File: config.mk
export PLATFORM = ihp-sg13g2
export DESIGN_NAME = alu_logic_stage
export DESIGN_NICKNAME = d
export VERILOG_FILES = /design/src/rtl/alu_logic_stage.sv
export SDC_FILE = /design/constraint.sdc
export NUM_CORES = 1
export LEC_CHECK = 0
export BUFFER_PORTS_ARGS = -buffer_cell sg13g2_buf_2
export CAP_MARGIN = 20
export CORE_ASPECT_RATIO = 1.5
export CORE_MARGIN = 20
export CORE_UTILIZATION = 57
export DETAILED_ROUTE_END_ITERATION = 10
export PLACE_DENSITY = 0.83
export SLEW_MARGIN = 20
export SYNTH_ARGS = -nofsm -noshare
export SYNTH_HDL_FRONTEND = slang
export SYNTH_SLANG_ARGS = --single-unit
File: constraint.sdc
create_clock -name clk -period 2.8 [get_ports clk]
set_input_delay 0.42 -clock clk [delete_from_list [all_inputs] [get_ports clk]]
set_output_delay 0.42 -clock clk [all_outputs]
set_load 0.02 [all_outputs]
File: src/rtl/alu_logic_stage.sv
// alu_logic_stage: registered 32-bit AND/OR/XOR/NOR stage feeding a 2-entry in-order result buffer.
// Build option ALU_PARITY_EN: store ^result per entry and present it on out_parity (else tied to 0).
module alu_logic_stage #(
    parameter int WIDTH = 32,
    parameter int CNT_W = 16
) (
    input  logic             clk,
    input  logic             rst,
    input  logic             in_valid,
    output logic             in_ready,
    input  logic [1:0]       op,
    input  logic [WIDTH-1:0] x,
    input  logic [WIDTH-1:0] y,
    output logic             out_valid,
    input  logic             out_ready,
    output logic [WIDTH-1:0] out_result,
    output logic             out_zero,
    output logic             out_parity,
    output logic [CNT_W-1:0] op_count
);

    localparam logic [1:0] OP_AND = 2'b00;
    localparam logic [1:0] OP_OR  = 2'b01;
    localparam logic [1:0] OP_XOR = 2'b10;
    localparam logic [1:0] OP_NOR = 2'b11;

    // Handshake: a transfer occurs on a rising edge where valid && ready are both high.
    // in_ready and out_valid derive from registered occupancy only, so there is no
    // combinational path from out_ready to in_ready and no same-cycle pass-through.

    logic [1:0]       count_q;
    logic [1:0]       count_d;
    logic             wr_ptr_q;
    logic             rd_ptr_q;
    logic [CNT_W-1:0] op_count_q;
    logic [WIDTH-1:0] res_q [2];
    logic [1:0]       zero_q;

    logic             accept;
    logic             pop;
    logic [WIDTH-1:0] result;
    logic             result_zero;

    always_comb begin
        result = '0;
        case (op)
            OP_AND:  result = x & y;
            OP_OR:   result = x | y;
            OP_XOR:  result = x ^ y;
            OP_NOR:  result = ~(x | y);
            default: result = '0;
        endcase
    end

    assign result_zero = (result == '0);

    assign in_ready  = (count_q != 2'd2);
    assign out_valid = (count_q != 2'd0);
    assign accept    = in_valid && in_ready;
    assign pop       = out_valid && out_ready;

    // Accept together with pop leaves occupancy unchanged; only the pointers move.
    always_comb begin
        count_d = count_q;
        case ({accept, pop})
            2'b10:   count_d = count_q + 2'd1;
            2'b01:   count_d = count_q - 2'd1;
            default: count_d = count_q;
        endcase
    end

    always_ff @(posedge clk or posedge rst) begin
        if (rst) begin
            count_q    <= 2'd0;
            wr_ptr_q   <= 1'b0;
            rd_ptr_q   <= 1'b0;
            op_count_q <= '0;
        end else begin
            count_q <= count_d;
            if (accept) begin
                wr_ptr_q   <= ~wr_ptr_q;
                op_count_q <= op_count_q + CNT_W'(1);
            end
            if (pop) begin
                rd_ptr_q <= ~rd_ptr_q;
            end
        end
    end

    // Entries are cleared on reset so the head reads 0 / zero=1 while empty.
    always_ff @(posedge clk or posedge rst) begin
        if (rst) begin
            res_q[0] <= '0;
            res_q[1] <= '0;
            zero_q   <= 2'b11;
        end else if (accept) begin
            res_q[wr_ptr_q]  <= result;
            zero_q[wr_ptr_q] <= result_zero;
        end
    end

    assign out_result = res_q[rd_ptr_q];
    assign out_zero   = zero_q[rd_ptr_q];
    assign op_count   = op_count_q;

`ifdef ALU_PARITY_EN
    logic [1:0] par_q;

    always_ff @(posedge clk or posedge rst) begin
        if (rst) begin
            par_q <= 2'b00;
        end else if (accept) begin
            par_q[wr_ptr_q] <= ^result;
        end
    end

    assign out_parity = par_q[rd_ptr_q];
`else
    assign out_parity = 1'b0;
`endif

endmodule
==> results of run 1 <==
stage by stage:
stage	utilization	instances	hold slack (ns)
final	0.700	847	0.281
after detailed placement	0.654	820	0.274
after floorplan	-	684	0.262
after global placement	0.654	820	0.270
after CTS	0.700	847	0.284
after global routing	0.700	847	0.297
registers in the layout, indices dropped and copies added, names as in the netlist:
signal,count
res_q,64
rd_ptr_q,1
op_count,16
zero_q,2
count_q,2
wr_ptr_q,1
power breakdown:
part	switching [µW]	internal, µW
logic	880	660
clock network	378	865
registers	187	2330
total	1450	3860
area by class of cell:
| type | instances | area, µm² | area share |
|---|---|---|---|
| Clock buffer | 17 | 749 | 0.0624 |
| Sequential cell | 86 | 4210 | 0.351 |
| Multi-Input combinational cell | 540 | 5390 | 0.449 |
| Timing Repair Buffer | 181 | 1530 | 0.128 |
| Clock inverter | 10 | 54.4 | 0.00453 |
| Tie cell | 1 | 7.26 | 0.000604 |
| Inverter | 12 | 65.3 | 0.00544 |
worst max-delay path, cell delays in order, from the launching register on:
cell and delay [ns]:
dfrbpq_1 0.27, buf_1 0.24, buf_1 0.24, mux2_1 0.25, buf_2 0.12
Yosys cell counts (all sizes together), types with 5 or more instances:
master,number
nor3,9
buf,45
nor2,56
and2,16
or2,9
xnor2,25
a21oi,54
a22oi,10
xor2,23
a21o,11
nand2,116
dfrbpq,86
inv,12
nand2b,5
mux2,38
nand3,11
o21ai,112
nor4,17
a221oi,5
nand4,9
and3,10
per-layer routing:
| metal | share of wire | up-vias | routed length (µm) | global-route usage |
|---|---|---|---|---|
| Metal2 | 0.53 | 2475 | 11700 | 0.261 |
| Metal1 | - | 2755 | - | - |
| Metal5 | 0 | - | 0 | 0 |
| Metal4 | 0.049 | 0 | 1070 | 0.00363 |
| Metal3 | 0.42 | 198 | 9210 | 0.145 |
kinds of logic after synthesis:
| group | Yosys count | synth area share |
|---|---|---|
| other | 1 | 0.000725 |
| muxes | 38 | 0.0689 |
| and+or+nand+nor | 262 | 0.217 |
| xor gates and xnor gates | 48 | 0.0696 |
| buffers and inverters | 57 | 0.0404 |
| DFF | 86 | 0.421 |
| AOI/OAI and AO/OA | 192 | 0.182 |
cells in the final DEF (no fill, tap or decap), drive strengths merged:
cell / instances
nor2b: 3
nand2: 116
o21ai: 112
or2: 9
nand3: 11
nand4: 9
nor4: 17
and3: 10
xnor2: 25
tielo: 1
a22oi: 10
xor2: 23
dfrbpq: 86
or4: 1
inv: 22
mux2: 38
and2: 16
nand2b: 5
nor2: 56
buf: 198
a21oi: 54
nor3: 9
a221oi: 5
a21o: 11
how the worst max path moves through the flow:
| stage | from | endpoint | slack (ns) |
|---|---|---|---|
| floorplan | rst | count_q[0] | 0.68 |
| global placement | op[1] | res_q[18] | 1.02 |
| detailed placement | op[1] | res_q[50] | 0.96 |
| CTS | rd_ptr_q | out_result[15] | 0.94 |
| global route | rd_ptr_q | out_result[15] | 0.89 |
| finish | rd_ptr_q | out_result[15] | 0.95 |
==> run_summary.xml, run 1 <==
<?xml version="1.0" encoding="UTF-8"?>
<metrics>
  <group name="finish">
    <metric name="area_overhead_of_the_layout_relative_to_synthesis" unit="%">20.0</metric>
    <metric name="fillers" unit="">809</metric>
    <metric name="finish.instance_area" unit="mm²">0.0120</metric>
    <metric name="num_antenna_cells" unit="">0</metric>
    <metric name="layout-drive-gt1-share" unit="">0.166</metric>
    <metric name="final_net_count" unit="">909</metric>
  </group>
  <group name="floorplan">
    <metric name="floorplan.initialDensity" unit="">0.584</metric>
    <metric name="num_tap_cells" unit="">0</metric>
    <metric name="die_height" unit="µm">202</metric>
    <metric name="ioPinCount" unit="">122</metric>
    <metric name="core_region_area" unit="mm²">0.0171</metric>
    <metric name="die_x" unit="µm">148</metric>
    <metric name="core.rowCount" unit="">42</metric>
    <metric name="die-area" unit="mm²">0.0300</metric>
  </group>
  <group name="detailed_routing">
    <metric name="ant_nets" unit="">0</metric>
    <metric name="avgViaCountPerCell" unit="">6.41</metric>
    <metric name="post-route-drc-count" unit="">0</metric>
    <metric name="wl" unit="mm">22.0</metric>
    <metric name="drt-initial-drc-count" unit="">335</metric>
    <metric name="vias" unit="">5428</metric>
    <metric name="detail_route.first_pass.iterations" unit="">4</metric>
    <metric name="wl_per_cell" unit="µm">26.0</metric>
  </group>
  <group name="sta">
    <metric name="rsz0062_at_grt" unit="">false</metric>
    <metric name="layout_setup_ws" unit="ns">0.954</metric>
    <metric name="tightest_slew" unit="ns">0.310</metric>
    <metric name="fmax" unit="MHz">542</metric>
    <metric name="layout_min_cycle_time" unit="ns">1.85</metric>
    <metric name="final.setup.tns" unit="ns">0</metric>
    <metric name="finalSetupViolCount" unit="">0</metric>
    <metric name="fin_skew" unit="ns">0.00885</metric>
    <metric name="hold_violations" unit="">0</metric>
    <metric name="drv_fanout" unit="">1</metric>
    <metric name="final.period_utilization" unit="">0.659</metric>
    <metric name="number_of_pins_with_negative_max_slew_slack_in_the_final_report" unit="">0</metric>
    <metric name="relSlewSlack" unit="">0.876</metric>
  </group>
  <group name="clocking">
    <metric name="cts-root-buf" unit="">buf_8</metric>
    <metric name="cts-hold-fix-buffers" unit="">0</metric>
    <metric name="tritoncts.num_buffers" unit="">17</metric>
    <metric name="clock_buffer_depth" unit="">2</metric>
    <metric name="cts_tree" unit="">done</metric>
    <metric name="h_tree_level_count" unit="">4</metric>
    <metric name="cts_setup_buffers" unit="">0</metric>
    <metric name="clkTransAtPathRegs" unit="ns">0.03</metric>
    <metric name="clock_latency" unit="ns">0.30</metric>
    <metric name="number_of_gates_given_a_new_drive_strength_after_cts" unit="">0</metric>
    <metric name="clkSinkCount" unit="">86</metric>
  </group>
  <group name="worst_setup_path">
    <metric name="critical_path.endpoint_type" unit="">output port</metric>
    <metric name="worst_r2r_path_depth" unit="">7</metric>
    <metric name="cp_data_required_time" unit="ns">2.38</metric>
    <metric name="worstReg2RegEnd" unit="">res_q[41]</metric>
    <metric name="critPathArrivalTime" unit="ns">1.43</metric>
    <metric name="critical_path_peak_fanout" unit="">8</metric>
    <metric name="worst_setup_path_start_kind" unit="">flip-flop</metric>
    <metric name="worstReg2RegStart" unit="">count_q[0]</metric>
    <metric name="setup.worst_path.class" unit="">reg2out</metric>
    <metric name="setup.reg_to_reg.worst_slack" unit="ns">1.15</metric>
  </group>
  <group name="power">
    <metric name="pwr_density_cell" unit="mW/mm²">442</metric>
    <metric name="leakage_power" unit="µW">0.403</metric>
    <metric name="power.total" unit="µW">5300</metric>
    <metric name="ir_drop" unit="mV">5.80</metric>
  </group>
  <group name="logic_synthesis">
    <metric name="syn-cell-area" unit="mm²">0.0100</metric>
    <metric name="ys_types" unit="">28</metric>
    <metric name="synth_area_leader_cell" unit="">dfrbpq_1</metric>
    <metric name="syn_inst" unit="">684</metric>
    <metric name="netlist_top_cells_area" unit="">dfrbpq_1, o21ai_1, nand2_1</metric>
    <metric name="synth-seq-area-share" unit="">0.421</metric>
    <metric name="top_cell_type_s_share_of_synthesized_area" unit="">0.421</metric>
    <metric name="synthesis.area_per_instance" unit="µm²">14.6</metric>
    <metric name="synth-main-ff-cell" unit="">dfrbpq_1</metric>
    <metric name="yosysWarnings" unit="">1</metric>
    <metric name="synth_fp_nets" unit="">754</metric>
    <metric name="synth_seq_cells" unit="">86</metric>
  </group>
  <group name="hold_path">
    <metric name="holdCritStartpoint" unit="">op_count[15]</metric>
    <metric name="holdCritPathClass" unit="">reg2reg</metric>
    <metric name="worst_hold_path.num_cells" unit="">1</metric>
    <metric name="whs_endpoint" unit="">op_count[15]</metric>
  </group>
  <group name="place">
    <metric name="dpl_cell_area" unit="mm²">0.0112</metric>
    <metric name="port_buffers" unit="">120</metric>
    <metric name="routabilityCongestion" unit="">0.552</metric>
    <metric name="dp.final_hpwl" unit="mm">18.0</metric>
    <metric name="pre_cts_slack" unit="ns">0.963</metric>
  </group>
  <group name="global_route">
    <metric name="track_usage" unit="">0.0991</metric>
    <metric name="grt_max_degree" unit="">17</metric>
    <metric name="grt_pass1_vias" unit="">5265</metric>
    <metric name="antenna_violations_before_repair" unit="">0</metric>
    <metric name="first_pass_grt_wire_length" unit="mm">34.2</metric>
    <metric name="overflow" unit="">0</metric>
  </group>
  <group name="flow_run">
    <metric name="timing.max_cap.violations" unit="">0</metric>
  </group>
  <group name="run_status">
    <metric name="failed_checks" unit="">fanout limit</metric>
    <metric name="status" unit="">finished with violations</metric>
  </group>
</metrics>
No activity file was read; power rests on OpenSTA's default activity.
==> run 2: changes to the inputs <==
- clock period: 2.8 -> 1.8 ns (I/O delays scaled with it)
==> run_summary.xml, run 2 (synthesis gave the netlist of run 1 again) <==
<?xml version="1.0" encoding="UTF-8"?>
<metrics>
  <group name="global_route">
    <metric name="antenna_violations_before_repair" unit="">0</metric>
    <metric name="grt_max_degree" unit="">17</metric>
    <metric name="track_usage" unit="">0.101</metric>
    <metric name="overflow" unit="">0</metric>
    <metric name="grt_pass1_vias" unit="">5331</metric>
    <metric name="first_pass_grt_wire_length" unit="mm">34.5</metric>
  </group>
  <group name="sta">
    <metric name="final.period_utilization" unit="">0.856</metric>
    <metric name="finalSetupViolCount" unit="">0</metric>
    <metric name="relSlewSlack" unit="">0.884</metric>
    <metric name="layout_min_cycle_time" unit="ns">1.54</metric>
    <metric name="hold_violations" unit="">0</metric>
    <metric name="fmax" unit="MHz">649</metric>
    <metric name="number_of_pins_with_negative_max_slew_slack_in_the_final_report" unit="">0</metric>
    <metric name="tightest_slew" unit="ns">0.292</metric>
    <metric name="final.setup.tns" unit="ns">0</metric>
    <metric name="fin_skew" unit="ns">0.00841</metric>
    <metric name="rsz0062_at_grt" unit="">false</metric>
    <metric name="drv_fanout" unit="">1</metric>
  </group>
  <group name="finish">
    <metric name="num_antenna_cells" unit="">0</metric>
    <metric name="mostFrequentLayoutCell" unit="">buf_2</metric>
    <metric name="largest_register_ffs" unit="">64</metric>
    <metric name="fillers" unit="">797</metric>
    <metric name="layout.cells.most_common_list" unit="">buf_2, nand2_1, o21ai_1, dfrbpq_1, buf_1</metric>
    <metric name="final_net_count" unit="">917</metric>
    <metric name="largest_register" unit="">res_q</metric>
    <metric name="finish.instance_area" unit="mm²">0.0121</metric>
    <metric name="area_overhead_of_the_layout_relative_to_synthesis" unit="%">20.7</metric>
    <metric name="layout-drive-gt1-share" unit="">0.170</metric>
  </group>
  <group name="worst_setup_path">
    <metric name="critPathBufInv" unit="">0</metric>
    <metric name="setup.worst_path.class" unit="">reg2reg</metric>
    <metric name="critical_path.endpoint_type" unit="">flip-flop</metric>
    <metric name="critPathTopFamily" unit="">simple AND/OR/NAND/NOR gates</metric>
    <metric name="critical_path_peak_fanout" unit="">4</metric>
    <metric name="critPathArrivalTime" unit="ns">1.71</metric>
    <metric name="cp_data_required_time" unit="ns">1.97</metric>
    <metric name="cells_traversed_along_the_worst_timing_path" unit="">and3_1 &gt; nand4_1 &gt; nor4_2 &gt; nand4_1 &gt; nor2_2 &gt; xor2_1</metric>
    <metric name="maximum_single_stage_delay_on_the_critical_path" unit="ns">0.30</metric>
    <metric name="worst_setup_path_start_kind" unit="">flip-flop</metric>
    <metric name="critical-path-slowest-cell" unit="">nor4_2</metric>
    <metric name="worst_path_most_repeated_cell" unit="">nand4_1</metric>
  </group>
  <group name="detailed_routing">
    <metric name="avgViaCountPerCell" unit="">6.38</metric>
    <metric name="post-route-drc-count" unit="">0</metric>
    <metric name="vias" unit="">5459</metric>
    <metric name="wl" unit="mm">22.3</metric>
    <metric name="routed.top_layer" unit="">Metal4</metric>
    <metric name="wl_per_cell" unit="µm">26.0</metric>
    <metric name="wl_metal3" unit="mm">9.47</metric>
    <metric name="drt-initial-drc-count" unit="">380</metric>
    <metric name="metal4_wire_len" unit="mm">1.17</metric>
    <metric name="ant_nets" unit="">0</metric>
    <metric name="metal2Wirelength" unit="mm">11.6</metric>
    <metric name="detail_route.first_pass.iterations" unit="">4</metric>
  </group>
  <group name="clocking">
    <metric name="number_of_gates_given_a_new_drive_strength_after_cts" unit="">0</metric>
    <metric name="tritoncts.num_buffers" unit="">17</metric>
    <metric name="clock_buffer_depth" unit="">2</metric>
    <metric name="cts-root-buf" unit="">buf_8</metric>
    <metric name="cts_setup_buffers" unit="">0</metric>
    <metric name="cts-hold-fix-buffers" unit="">0</metric>
    <metric name="cts_tree" unit="">done</metric>
    <metric name="clkTransAtPathRegs" unit="ns">0.03</metric>
    <metric name="clock_latency" unit="ns">0.30</metric>
    <metric name="clkSinkCount" unit="">86</metric>
    <metric name="h_tree_level_count" unit="">4</metric>
  </group>
  <group name="place">
    <metric name="routabilityCongestion" unit="">0.564</metric>
    <metric name="dpl_cell_area" unit="mm²">0.0113</metric>
    <metric name="dp.final_hpwl" unit="mm">18.4</metric>
    <metric name="port_buffers" unit="">120</metric>
  </group>
  <group name="power">
    <metric name="ir_drop" unit="mV">8.04</metric>
    <metric name="leakage_power" unit="µW">0.401</metric>
    <metric name="pwr_density_cell" unit="mW/mm²">686</metric>
  </group>
  <group name="run_status">
    <metric name="status" unit="">finished with violations</metric>
    <metric name="failed_checks" unit="">fanout limit</metric>
  </group>
  <group name="floorplan">
    <metric name="floorplan.initialDensity" unit="">0.584</metric>
    <metric name="die_x" unit="µm">148</metric>
    <metric name="core_region_area" unit="mm²">0.0171</metric>
    <metric name="ioPinCount" unit="">122</metric>
    <metric name="die_height" unit="µm">202</metric>
    <metric name="num_tap_cells" unit="">0</metric>
    <metric name="core.rowCount" unit="">42</metric>
    <metric name="die-area" unit="mm²">0.0300</metric>
  </group>
  <group name="hold_path">
    <metric name="holdCritPathClass" unit="">in2reg</metric>
  </group>
  <group name="flow_run">
    <metric name="timing.max_cap.violations" unit="">0</metric>
  </group>
</metrics>
-- run 2: changes by cell type in the layout (fill, tap and decap cells not counted), sizes merged --
cell and change:
buf +8
-- run 2: final timing paths --
path,start,to,slack [ns],cells past startpoint
setup / recovery,op_count[1],op_count[15],0.26,6
hold / removal,out_ready,count_q[1],0.16,2
setup reg to reg,op_count[1],op_count[15],0.26,6
hold reg to reg,op_count[15],op_count[15],0.28,1
max in group asynchronous,rst,res_q[12],1.02,4
min in group asynchronous,rst,op_count[3],0.22,2
-- run 2: per-stage QoR --
step | total power [µW] | instances | setup slack (ns) | hold WS (ns) | util
2_1_floorplan | 5380 | 684 | 0.436 | 0.262 | -
3_5_place_dp | 6390 | 828 | 0.270 | 0.273 | 0.658
3_3_place_gp | 6270 | 828 | 0.319 | 0.267 | 0.658
5_1_grt | 8670 | 855 | 0.0903 | 0.159 | 0.705
4_1_cts | 8340 | 855 | 0.242 | 0.140 | 0.705
6_report | 8290 | 855 | 0.260 | 0.156 | 0.705
-- run 2: layout make-up --
cell class / instances / area (µm²) / share of cell area
multi-input cells: 540 / 5390 / 0.446
flip-flops and latches: 86 / 4210 / 0.349
repair buffers: 189 / 1600 / 0.133
clock buffers: 17 / 749 / 0.0620
inverters: 12 / 67.1 / 0.00556
clock inverters: 10 / 54.4 / 0.00451
tie cells: 1 / 7.26 / 0.000601
-- run 2: metal layers --
metal | up-vias | global-route usage
Metal4 | 0 | 0.00303
Metal3 | 206 | 0.149
Metal5 | - | 0
Metal2 | 2480 | 0.265
Metal1 | 2773 | -
-- run 2: report_power, final --
part	internal, µW	switching, µW	total, µW
Clock	1350	585	1930
Sequential	3630	306	3940
Combinational	1040	1380	2420
Total	6020	2270	8290
==> run 3: changes to the inputs <==
- CORE_ASPECT_RATIO: 1.5 -> 1.4
==> run_summary.xml, run 3 (synthesis gave the netlist of run 1 again) <==
<?xml version="1.0" encoding="UTF-8"?>
<metrics>
  <group name="hold_path">
    <metric name="holdCritPathClass" unit="">in2reg</metric>
  </group>
  <group name="sta">
    <metric name="final.period_utilization" unit="">0.892</metric>
    <metric name="fin_skew" unit="ns">0.00303</metric>
    <metric name="rsz0062_at_grt" unit="">false</metric>
    <metric name="hold_violations" unit="">0</metric>
    <metric name="drv_fanout" unit="">1</metric>
    <metric name="fmax" unit="MHz">623</metric>
    <metric name="number_of_pins_with_negative_max_slew_slack_in_the_final_report" unit="">0</metric>
    <metric name="finalSetupViolCount" unit="">0</metric>
    <metric name="final.setup.tns" unit="ns">0</metric>
    <metric name="layout_setup_ws" unit="ns">0.194</metric>
    <metric name="tightest_slew" unit="ns">0.293</metric>
    <metric name="relSlewSlack" unit="">0.883</metric>
    <metric name="layout_min_cycle_time" unit="ns">1.61</metric>
  </group>
  <group name="flow_run">
    <metric name="timing.max_cap.violations" unit="">0</metric>
  </group>
  <group name="worst_setup_path">
    <metric name="critPathArrivalTime" unit="ns">1.34</metric>
    <metric name="cp_data_required_time" unit="ns">1.53</metric>
    <metric name="setup.worst_path.class" unit="">reg2out</metric>
    <metric name="worstReg2RegStart" unit="">op_count[1]</metric>
    <metric name="critical_path.endpoint_type" unit="">output port</metric>
    <metric name="setup.reg_to_reg.worst_slack" unit="ns">0.29</metric>
    <metric name="worstReg2RegEnd" unit="">op_count[15]</metric>
    <metric name="startpoint" unit="">rd_ptr_q</metric>
    <metric name="critical_path_peak_fanout" unit="">7</metric>
    <metric name="worst_setup_path_endpoint" unit="">out_result[19]</metric>
    <metric name="worst_r2r_path_depth" unit="">6</metric>
    <metric name="worst_setup_path_start_kind" unit="">flip-flop</metric>
  </group>
  <group name="detailed_routing">
    <metric name="drt-initial-drc-count" unit="">478</metric>
    <metric name="wl_per_cell" unit="µm">26.9</metric>
    <metric name="wl" unit="mm">23.2</metric>
    <metric name="post-route-drc-count" unit="">0</metric>
    <metric name="ant_nets" unit="">0</metric>
    <metric name="metal4_wire_len" unit="mm">1.41</metric>
    <metric name="avgViaCountPerCell" unit="">6.46</metric>
    <metric name="detail_route.first_pass.iterations" unit="">5</metric>
    <metric name="wl_metal3" unit="mm">9.47</metric>
    <metric name="routed.top_layer" unit="">Metal4</metric>
    <metric name="metal2Wirelength" unit="mm">12.3</metric>
    <metric name="vias" unit="">5565</metric>
  </group>
  <group name="finish">
    <metric name="fillers" unit="">792</metric>
    <metric name="layout.cells.most_common_list" unit="">buf_2, nand2_1, o21ai_1, dfrbpq_1, buf_1</metric>
    <metric name="finish.instance_area" unit="mm²">0.0121</metric>
    <metric name="final_util" unit="">0.718</metric>
    <metric name="largest_register_ffs" unit="">64</metric>
    <metric name="area_overhead_of_the_layout_relative_to_synthesis" unit="%">21.3</metric>
    <metric name="final-seq-area" unit="mm²">0.00421</metric>
    <metric name="multiInputGateArea" unit="mm²">0.00539</metric>
    <metric name="mostFrequentLayoutCell" unit="">buf_2</metric>
    <metric name="layout-drive-gt1-share" unit="">0.174</metric>
    <metric name="num_antenna_cells" unit="">0</metric>
    <metric name="largest_register" unit="">res_q</metric>
    <metric name="final_net_count" unit="">924</metric>
  </group>
  <group name="clocking">
    <metric name="h_tree_level_count" unit="">4</metric>
    <metric name="number_of_gates_given_a_new_drive_strength_after_cts" unit="">0</metric>
    <metric name="tritoncts.num_buffers" unit="">17</metric>
    <metric name="cts-root-buf" unit="">buf_8</metric>
    <metric name="clkSinkCount" unit="">86</metric>
    <metric name="cts_setup_buffers" unit="">0</metric>
    <metric name="clock_latency" unit="ns">0.29</metric>
    <metric name="clkTransAtPathRegs" unit="ns">0.03</metric>
    <metric name="cts_tree" unit="">done</metric>
    <metric name="clock_buffer_depth" unit="">2</metric>
    <metric name="cts-hold-fix-buffers" unit="">0</metric>
  </group>
  <group name="place">
    <metric name="dpl_cell_area" unit="mm²">0.0113</metric>
    <metric name="port_buffers" unit="">120</metric>
    <metric name="pre_cts_slack" unit="ns">0.195</metric>
    <metric name="dp.final_hpwl" unit="mm">19.1</metric>
    <metric name="routabilityCongestion" unit="">0.587</metric>
  </group>
  <group name="floorplan">
    <metric name="num_tap_cells" unit="">0</metric>
    <metric name="die_height" unit="µm">197</metric>
    <metric name="die-area" unit="mm²">0.0299</metric>
    <metric name="core.rowCount" unit="">40</metric>
    <metric name="die_x" unit="µm">152</metric>
    <metric name="ioPinCount" unit="">122</metric>
    <metric name="floorplan.initialDensity" unit="">0.592</metric>
    <metric name="core_region_area" unit="mm²">0.0169</metric>
  </group>
  <group name="power">
    <metric name="power.share.clock" unit="">0.234</metric>
    <metric name="p_sw_frac" unit="">0.272</metric>
    <metric name="pwr_density_cell" unit="mW/mm²">682</metric>
    <metric name="ir_drop" unit="mV">14.1</metric>
    <metric name="power.total" unit="µW">8280</metric>
    <metric name="leakage_power" unit="µW">0.383</metric>
    <metric name="p_int" unit="µW">6030</metric>
    <metric name="p_switching" unit="µW">2250</metric>
    <metric name="power_frac_seq" unit="">0.473</metric>
    <metric name="pwr-share-comb" unit="">0.293</metric>
  </group>
  <group name="global_route">
    <metric name="grt_pass1_vias" unit="">5326</metric>
    <metric name="track_usage" unit="">0.105</metric>
    <metric name="first_pass_grt_wire_length" unit="mm">35.6</metric>
    <metric name="overflow" unit="">0</metric>
    <metric name="grt_max_degree" unit="">17</metric>
    <metric name="antenna_violations_before_repair" unit="">0</metric>
  </group>
  <group name="run_status">
    <metric name="status" unit="">finished with violations</metric>
    <metric name="failed_checks" unit="">fanout limit</metric>
  </group>
</metrics>
==> run 3: worst min-delay path by stage <==
stage	start	end	depth (start not counted)
after CTS	out_ready	count_q[1]	2
after floorplan	res_q[32]	res_q[32]	2
after detailed placement	op_count[15]	op_count[15]	1
after global placement	op_count[15]	op_count[15]	1
final	out_ready	count_q[1]	2
after global routing	out_ready	count_q[1]	2
==> run 3: cell type report <==
cell class                 count  share of cell area
multi-input combinational    540               0.444
clock inverter                10             0.00448
timing repair buffer         196               0.137
tie                            1            0.000598
inverter                      12             0.00553
sequential                    86               0.347
clock buffer                  17              0.0617
==> run 3: worst max-delay path, cell delays in order (launching register included) <==
cell and delay [ns]:
dfrbpq_1 0.31, buf_1 0.23, buf_1 0.20, mux2_1 0.20
buf_2 0.11
==> run 3: per-layer routing <==
| layer | up-vias | global-route usage |
|---|---|---|
| Metal1 | 2782 | - |
| Metal2 | 2542 | 0.285 |
| Metal3 | 241 | 0.149 |
| Metal4 | 0 | 0.00506 |
| Metal5 | - | 0 |
==> run 3: per-stage QoR <==
stage | hold slack (ns) | instances
detailed placement | 0.270 | 835
global placement | 0.268 | 835
floorplan | 0.262 | 684
global route | 0.140 | 862
finish | 0.171 | 862
CTS | 0.149 | 862
==> run 3: power by group through the flow <==
stage                     combinational [µW]  clock, µW  sequential, µW
after floorplan                         1510          0            3880
after global placement                  2380          0            3910
after detailed placement                2440          0            3940
after CTS                               2460       1960            3920
after global routing                    2670       2040            3980
final                                   2430       1940            3910
